**src/rtl/inter_e2.sv**
```systemverilog
`default_nettype none
// ============================================================================
// Module   : inter_e2
// Purpose  : Row/column block interleaver for the turbo encode path.
//            A frame of ROWS*COLS four-lane groups is written in row-major
//            order. It is then read back in column-major order as four
//            packed {d, magnitude} soft words.
// Options  : INTER_E2_PINGPONG_EN - two memory banks. The writer fills
//            one bank while the other bank drains.
// Revision : 1.0 - initial release
// ============================================================================
module inter_e2 #(
  parameter int ROWS = 4,
  parameter int COLS = 4,
  parameter int W    = 30
) (
  input  logic         clk,
  input  logic         rst,
  input  logic         in_valid,
  output logic         in_ready,
  input  logic [3:0]   d,
  input  logic [W-1:0] how_1,
  input  logic [W-1:0] how_2,
  input  logic [W-1:0] how_3,
  input  logic [W-1:0] how_4,
  output logic [W:0]   soft_out1,
  output logic [W:0]   soft_out2,
  output logic [W:0]   soft_out3,
  output logic [W:0]   soft_out4,
  output logic         out_valid,
  output logic         frame_done
);

  localparam int N  = ROWS * COLS;
  localparam int AW = (N > 1) ? $clog2(N) : 1;
  localparam int RW = (ROWS > 1) ? $clog2(ROWS) : 1;
  localparam int CW = (COLS > 1) ? $clog2(COLS) : 1;
  localparam int EW = 4 * (W + 1);
`ifdef INTER_E2_PINGPONG_EN
  localparam int DEPTH = 2 * N;
`else
  localparam int DEPTH = N;
`endif
  localparam int MW = (DEPTH > 1) ? $clog2(DEPTH) : 1;

  typedef enum logic [1:0] {
    ST_IDLE  = 2'd0,
    ST_FILL  = 2'd1,
    ST_DRAIN = 2'd2
  } state_t;

  state_t          state_q, state_d;
  logic [AW-1:0]   wr_addr_q, wr_addr_d;
  logic [AW-1:0]   rd_cnt_q, rd_cnt_d;
  logic [RW-1:0]   row_q, row_d;
  logic [CW-1:0]   col_q, col_d;
  logic            out_valid_q, out_valid_d;
  logic            frame_done_q, frame_done_d;
  logic [EW-1:0]   soft_q, soft_d;

  logic [EW-1:0]   mem [DEPTH];
  logic            accept;
  logic            rd_en;
  logic            rd_last;
  logic            mem_we;
  logic [AW-1:0]   rd_addr;
  logic [MW-1:0]   wr_idx;
  logic [MW-1:0]   rd_idx;
  logic [EW-1:0]   wr_entry;

`ifdef INTER_E2_PINGPONG_EN
  logic [1:0]      full_q, full_d;
  logic            wb_q, wb_d;
  logic            rb_q, rb_d;

  // A bank is drained for as long as it is marked full.
  // The writer stalls only when its own bank still holds an undrained frame.
  assign in_ready = ~full_q[wb_q];
  assign rd_en    = full_q[rb_q];
  assign wr_idx   = MW'(wb_q ? N : 0) + MW'(wr_addr_q);
  assign rd_idx   = MW'(rb_q ? N : 0) + MW'(rd_addr);
`else
  assign in_ready = (state_q != ST_DRAIN);
  assign rd_en    = (state_q == ST_DRAIN);
  assign wr_idx   = MW'(wr_addr_q);
  assign rd_idx   = MW'(rd_addr);
`endif

  assign accept   = in_valid & in_ready;
  assign rd_last  = (rd_cnt_q == AW'(N - 1));
  // Column-major address is built from row/col counters, so no divider is needed.
  assign rd_addr  = AW'(row_q) * AW'(COLS) + AW'(col_q);
  assign wr_entry = {d[3], how_4, d[2], how_3, d[1], how_2, d[0], how_1};

  // Next state for the write-side FSM and the read counters.
  always_comb begin
    state_d   = state_q;
    wr_addr_d = wr_addr_q;
    rd_cnt_d  = rd_cnt_q;
    row_d     = row_q;
    col_d     = col_q;
    mem_we    = 1'b0;
`ifdef INTER_E2_PINGPONG_EN
    full_d    = full_q;
    wb_d      = wb_q;
    rb_d      = rb_q;
`endif

    if (rd_en) begin
      if (rd_last) begin
        rd_cnt_d = '0;
        row_d    = '0;
        col_d    = '0;
`ifdef INTER_E2_PINGPONG_EN
        full_d[rb_q] = 1'b0;
        rb_d         = ~rb_q;
`else
        state_d      = ST_IDLE;
`endif
      end else begin
        rd_cnt_d = rd_cnt_q + AW'(1);
        if (row_q == RW'(ROWS - 1)) begin
          row_d = '0;
          col_d = (col_q == CW'(COLS - 1)) ? '0 : col_q + CW'(1);
        end else begin
          row_d = row_q + RW'(1);
        end
      end
    end

    if (accept) begin
      mem_we = 1'b1;
      if (wr_addr_q == AW'(N - 1)) begin
        wr_addr_d = '0;
`ifdef INTER_E2_PINGPONG_EN
        // The reader never clears the writer's bank in the same cycle:
        // the writer is only active while its bank is not full.
        state_d      = ST_IDLE;
        full_d[wb_q] = 1'b1;
        wb_d         = ~wb_q;
`else
        state_d      = ST_DRAIN;
`endif
      end else begin
        wr_addr_d = wr_addr_q + AW'(1);
        state_d   = ST_FILL;
      end
    end
  end

  // Next value of the read-data and output registers.
  // soft_* keeps its last value between frames.
  always_comb begin
    out_valid_d  = rd_en;
    frame_done_d = rd_en & rd_last;
    soft_d       = soft_q;
    if (rd_en) begin
      soft_d = mem[rd_idx];
    end
  end

  // Frame storage has no reset, which keeps it mappable to block RAM.
  always_ff @(posedge clk) begin
    if (mem_we) begin
      mem[wr_idx] <= wr_entry;
    end
  end

  // State and output registers with a synchronous active-low reset.
  always_ff @(posedge clk) begin
    if (!rst) begin
      state_q      <= ST_IDLE;
      wr_addr_q    <= '0;
      rd_cnt_q     <= '0;
      row_q        <= '0;
      col_q        <= '0;
      out_valid_q  <= 1'b0;
      frame_done_q <= 1'b0;
      soft_q       <= '0;
`ifdef INTER_E2_PINGPONG_EN
      full_q       <= '0;
      wb_q         <= 1'b0;
      rb_q         <= 1'b0;
`endif
    end else begin
      state_q      <= state_d;
      wr_addr_q    <= wr_addr_d;
      rd_cnt_q     <= rd_cnt_d;
      row_q        <= row_d;
      col_q        <= col_d;
      out_valid_q  <= out_valid_d;
      frame_done_q <= frame_done_d;
      soft_q       <= soft_d;
`ifdef INTER_E2_PINGPONG_EN
      full_q       <= full_d;
      wb_q         <= wb_d;
      rb_q         <= rb_d;
`endif
    end
  end

  assign soft_out1  = soft_q[W:0];
  assign soft_out2  = soft_q[2*W+1:W+1];
  assign soft_out3  = soft_q[3*W+2:2*W+2];
  assign soft_out4  = soft_q[4*W+3:3*W+3];
  assign out_valid  = out_valid_q;
  assign frame_done = frame_done_q;

endmodule
`default_nettype wire

```
**config.mk**
```make
export PLATFORM = asap7
export DESIGN_NAME = inter_e2
export DESIGN_NICKNAME = d
export VERILOG_FILES = /design/src/rtl/inter_e2.sv
export SDC_FILE = /design/constraint.sdc
export NUM_CORES = 2
export LEC_CHECK = 0
export BUFFER_PORTS_ARGS = -buffer_cell BUFx3_ASAP7_75t_R
export CORE_UTILIZATION = 60
export CORNER = TC
export DETAILED_ROUTE_END_ITERATION = 12
export PLACE_DENSITY_LB_ADDON = 0.1
export SETUP_SLACK_MARGIN = 50.0
export SKIP_LAST_GASP = 1
export SYNTH_ARGS = -nofsm -noshare
export SYNTH_HDL_FRONTEND = slang
export SYNTH_SLANG_ARGS = --single-unit
```
**constraint.sdc**
```tcl
# times in ps, capacitances in fF
create_clock -name clk -period 490 [get_ports clk]
set_input_delay 49 -clock clk [delete_from_list [all_inputs] [get_ports clk]]
set_output_delay 49 -clock clk [all_outputs]
set_load 1 [all_outputs]
```
# Yosys cells after proc, flatten, opt, wreduce, memory -nomap -nowiden
# Memories as Yosys holds them, arrays and structs flattened. A register that Yosys moved wholly into a read port is not among the register bits.
# Index checks and enable logic that the tools add are counted.
[totals]
reg_bits = 16
latchBits = 0
ramBits = 1984
mem_bits_ro = 0
inputBits = 127
out_inout_bits = 127
word_cells = 41
memories = 1
[op_classes]
add_sub_neg = 5
mul = 0
div_mod_pow = 0
order_cmp = 0
n_eq_ne = 6
shift = 0
muxes = 14
n_bitwise = 2
reduce_logical = 6
[memory_table]
columns = ["name", "depth", "width", "read_ports", "rd_ports_with_merged_regs", "write_ports", "line_no", "text"]
rows = [
  ["mem", 16, 124, 1, 1, 1, "61", "logic [EW-1:0] mem [DEPTH];"],
]
[op_table]
columns = ["op", "count"]
rows = [
  ["$mux 2", 9],
  ["$add 4x1->4 const B", 2],
  ["$eq 4x4->1 const B", 2],
  ["$mux 4", 2],
  ["$eq 2x2->1 const B", 3],
  ["$reduce_bool 2->1", 3],
  ["$add 2x1->2 const B", 2],
  ["$add 4x2->4", 1],
  ["$reduce_and 2->1", 2],
  ["$mux 1", 3],
  ["$and 1x1->1", 2],
  ["$ne 2x2->1 const B", 1],
  ["$logic_not 1->1", 1],
]

# Longest topological paths before layout
[depth]
depth_word = 5
depth_mapped = 10
mapped_depth_nobuf = 6

# Least setup slack after synthesis
# Ideal clock, no wire load.
[synth_timing]
path_type = "reg2reg"
startpoint = "reg col_q[1]"
endpoint = "reg soft_q[102], read port of mem"
setup_time_ps = 20.0
arrival_ps = 272.2
required_time_ps = 470.0
setup_slack_ps = 197.8
stages_incl_launch_ff = 9
n_path_buf = 4
period_less_slack_ps = 292.2
cell_sequence = "DFFHQNx1 > BUFx3 > BUFx2 > AND2x2 > BUFx3 > BUFx3 > AOI22x1 > AND3x1 > OA31x2"
[synth_between]
elab_chain_len = 1
[synth_rtl]
columns = ["element", "line_no", "text"]
rows = [
  ["start, declared", "56", "logic [CW-1:0] col_q, col_d;"],
  ["start signal, assigned", "190", "col_q <= col_d;"],
  ["$add 4x2->4", "92", "assign rd_addr = AW'(row_q) * AW'(COLS) + AW'(col_q);"],
  ["end, declared", "59", "logic [EW-1:0] soft_q, soft_d;"],
]
# No other way between the ends.
# A chain may end at the register's enable or synchronous reset.

# Final worst setup path
[layout_timing]
startpoint = "reg col_q[0]"
endpoint = "reg soft_q[4], read port of mem"
# Same word-level chain as after synthesis.

==> summary.txt <==
STA
  – Clk_skew: 15.0 ps
  – Slew HR: -38.4%
  – Fmax: 1.98 GHz
  – Setup WS post-layout: -16.3 ps
  – Final Hold Viols: 0
  – Number of setup violations in the final report: 8
  – Setup TNS: -73.1 ps
  – Pins Over Slew Limit: 72
  – Actual slew at the worst max-slew pin: between 400 and 500 ps
  – Fin crit share: 103%
  – Final min period: approximately 500 ps
  – RSZ-0062 raised after global routing: no

Finish
  – P&R area growth vs syn: 5.21%
  – FF+latch area: just over 600 um2
  – # fillers: ~12k
  – Inserted Diodes: 0
  – Final instance area: between 1000 and 1500 um2
  – Share of layout cells above drive strength 1: between 20% and 30%
  – Area of the multi-input gates: 646 um2
  – Nets: 10.9k

Synthesis
  – Synthesized flop and latch total: ~2.1k
  – Seq/Total Area, Yosys: ~45%
  – Synthesis Warnings: 1
  – Syn Area/Cell: around 0.13 um2
  – Cell count after synthesis: ~11k
  – Syn_nets: 11.0k
  – Synth cell types: 28
  – Synthesized area: approximately 1400 um2

Place
  – DP Area: about 1400 um2
  – Port bufs: 253
  – Gp weighted congestion: 0.553
  – Hpwl dp: 16.4 mm

Detailed routing
  – Final WL: 30.8 mm
  – 1st-iter DRT viols: around 2.1k
  – Pre-antenna DRT Iters: 4
  – Drt wl/cell: roughly 2.7 um
  – Via count: just over 90k
  – Vias per inst: just over 8
  – Antenna Nets Post-Route: 0
  – Remaining routing DRC violations: 0

Global route
  – Largest net degree at the start of global routing: approximately 140
  – Global route overflow: 0
  – GRT Total Usage: 14.3%
  – Vias in the first global route: just over 80k
  – First-pass GRT wire length: about 46 mm

Power and ir drop
  – Pwr Density: 9230 nW/um2
  – Clock power share: roughly a third
  – Sequential power share: 50.0%
  – Worst vdd rail ir drop: roughly 6000 uV
  – Sw power: around 3 mW
  – LEAKAGE: between 1000 and 1500 nW
  – Switching part of the total: 22.7%
  – Pint: roughly 10 mW
  – Combinational share of power: ~15%
  – Total power: 13.4 mW

Setup path
  – Startpoint Class: register
  – Worst Path Max Fanout: 120
  – Kind of critical path: register to register
  – Data required, critical path: 586 ps
  – Crit. End Element: register
  – CP arrival: about 600 ps
  – R2R depth: 5

Min path
  – Worst hold stages: 4
  – Worst Hold Class: primary input to register

Clock network
  – Cts repair resizes: 0
  – Cts hold-fix bufs: 330
  – Reg clk slew, reported paths: 18 ps
  – CTS tree: built
  – H-tree depth: 3
  – Clock latency on the worst-skew pair: approximately 110 ps
  – Clock Sinks: 2,124
  – Maximum buffer depth of the clock tree: 3
  – CTS buffer count: about 110
  – Clock root cell: BUFx16f
  – Post-CTS setup buffers: 0

Floorplan
  – I/O pins: between 200 and 300
  – Core Rows: 177
  – Initial cell density of the core: about 60%
  – Core ar.: 2290 um2
  – Die H: ~50 um
  – Die area: approximately 2500 um2
  – Die width: approximately 50 um

Job
  – Total of max-cap violations: 0

Run status
  – Status: finished, violations left
  – Failing checks: slew limit, setup timing
## layout make-up
class / count / area share, %
clock buffers: 180 / 4.26
multi-input cells: 6911 / 44.4
flip-flops and latches: 2124 / 42.6
well taps: 443 / 0.889
repair buffers: 766 / 5.10
inverters: 826 / 2.53
clock inverters: 27 / 0.164
## logic make-up after synthesis
family / share of synthesized area (%)
compound gates: 25.2
simple gates: 21.6
flops: 44.8
buf+inv: 8.41
xor+xnor: 0.0348
## synthesized netlist by cell type, drive strengths merged
| cell | instances | share of area, % |
|---|---|---|
| DFFHQN | 2124 | 45 |
| AOI22 | 143 | 1.5 |
| OR3 | 108 | 0.68 |
| OA31 | 19 | 0.30 |
| OR4 | 106 | 0.78 |
| AND2 | 297 | 1.9 |
| AOI21 | 2 | 0.017 |
| AND5 | 3 | 0.051 |
| INV | 826 | 2.6 |
| NOR2 | 1865 | 12 |
| OAI21 | 20 | 0.17 |
| BUF | 1016 | 5.8 |
| AND4 | 132 | 0.98 |
| XNOR2 | 3 | 0.035 |
| AO21 | 2315 | 15 |
| NAND2 | 690 | 4.4 |
| OA211 | 692 | 5.8 |
| OA21 | 359 | 2.7 |
| AND3 | 138 | 0.87 |
| OR2 | 19 | 0.12 |
## per-layer routing
layer / vias up / wire (um) / GRT usage (%)
M1: 35700 / - / -
M2: 51400 / 11900 / 35.3
M3: 5383 / 14900 / 29.9
M4: 430 / 3450 / 2.63
M5: 6 / 514 / 1.78
M6: 0 / 5 / 0
M7: - / 0 / 0
## cells in the final DEF (no fill, tap or decap), types with 106 or more instances in the layout
cell / synthesis / layout
NAND2x1: 690 / 690
AND4x1: 132 / 132
INVx1: 822 / 819
OR3x1: 108 / 108
DFFHQNx1: 2124 / 2120
OR4x1: 106 / 106
BUFx24: 0 / 132
AND3x1: 138 / 138
BUFx2: 777 / 342
OA21x2: 359 / 359
AND2x2: 297 / 297
NOR2x1: 1864 / 1864
AO21x1: 2315 / 2315
BUFx3: 220 / 331
AOI22x1: 143 / 143
OA211x2: 692 / 692
## state kept, by name (all words and copies together), names as in the netlist
signal      flops
row_q           2
out_valid       1
state_q         2
wr_addr_q       4
mem          1984
col_q           2
frame_done      1
soft_q        124
rd_cnt_q        4
## worst paths after layout
kind | to | slack, ps | from
worst max-delay path | soft_q[4] | -16 | col_q[0]
worst min-delay path | mem[10][95] | 17 | how_4[2]
worst max register to register | soft_q[4] | -16 | col_q[0]
worst min register to register | mem[15][6] | 66 | mem[15][6]
## critical path, cell delays in order (launching register included)
cell	delay [ps]
DFFHQNx3	112
BUFx6f	50
OA211x2	101
OA21x2	30
OR4x1	36
OA21x2	25
## per-stage QoR
step	hold slack, ps	worst slack [ps]	cells	utilization (%)
final	17.2	-16.3	11300	63.5
after global routing	11.0	53.4	11300	63.5
after CTS	0.0381	59.9	11300	63.5
after detailed placement	64.8	105	10700	59.6
after global placement	64.8	105	10700	59.6
after floorplan	57.2	198	10900	-
## power groups by stage
stage,clock [mW],combinational [mW],sequential [mW]
global route,4.80,2.16,6.74
global placement,0,1.96,6.88
floorplan,0,1.85,6.84
CTS,4.66,2.05,6.72
finish,4.65,2.06,6.71
detailed placement,0,1.98,6.88
Note: power is estimated with default switching activity, not from simulation.
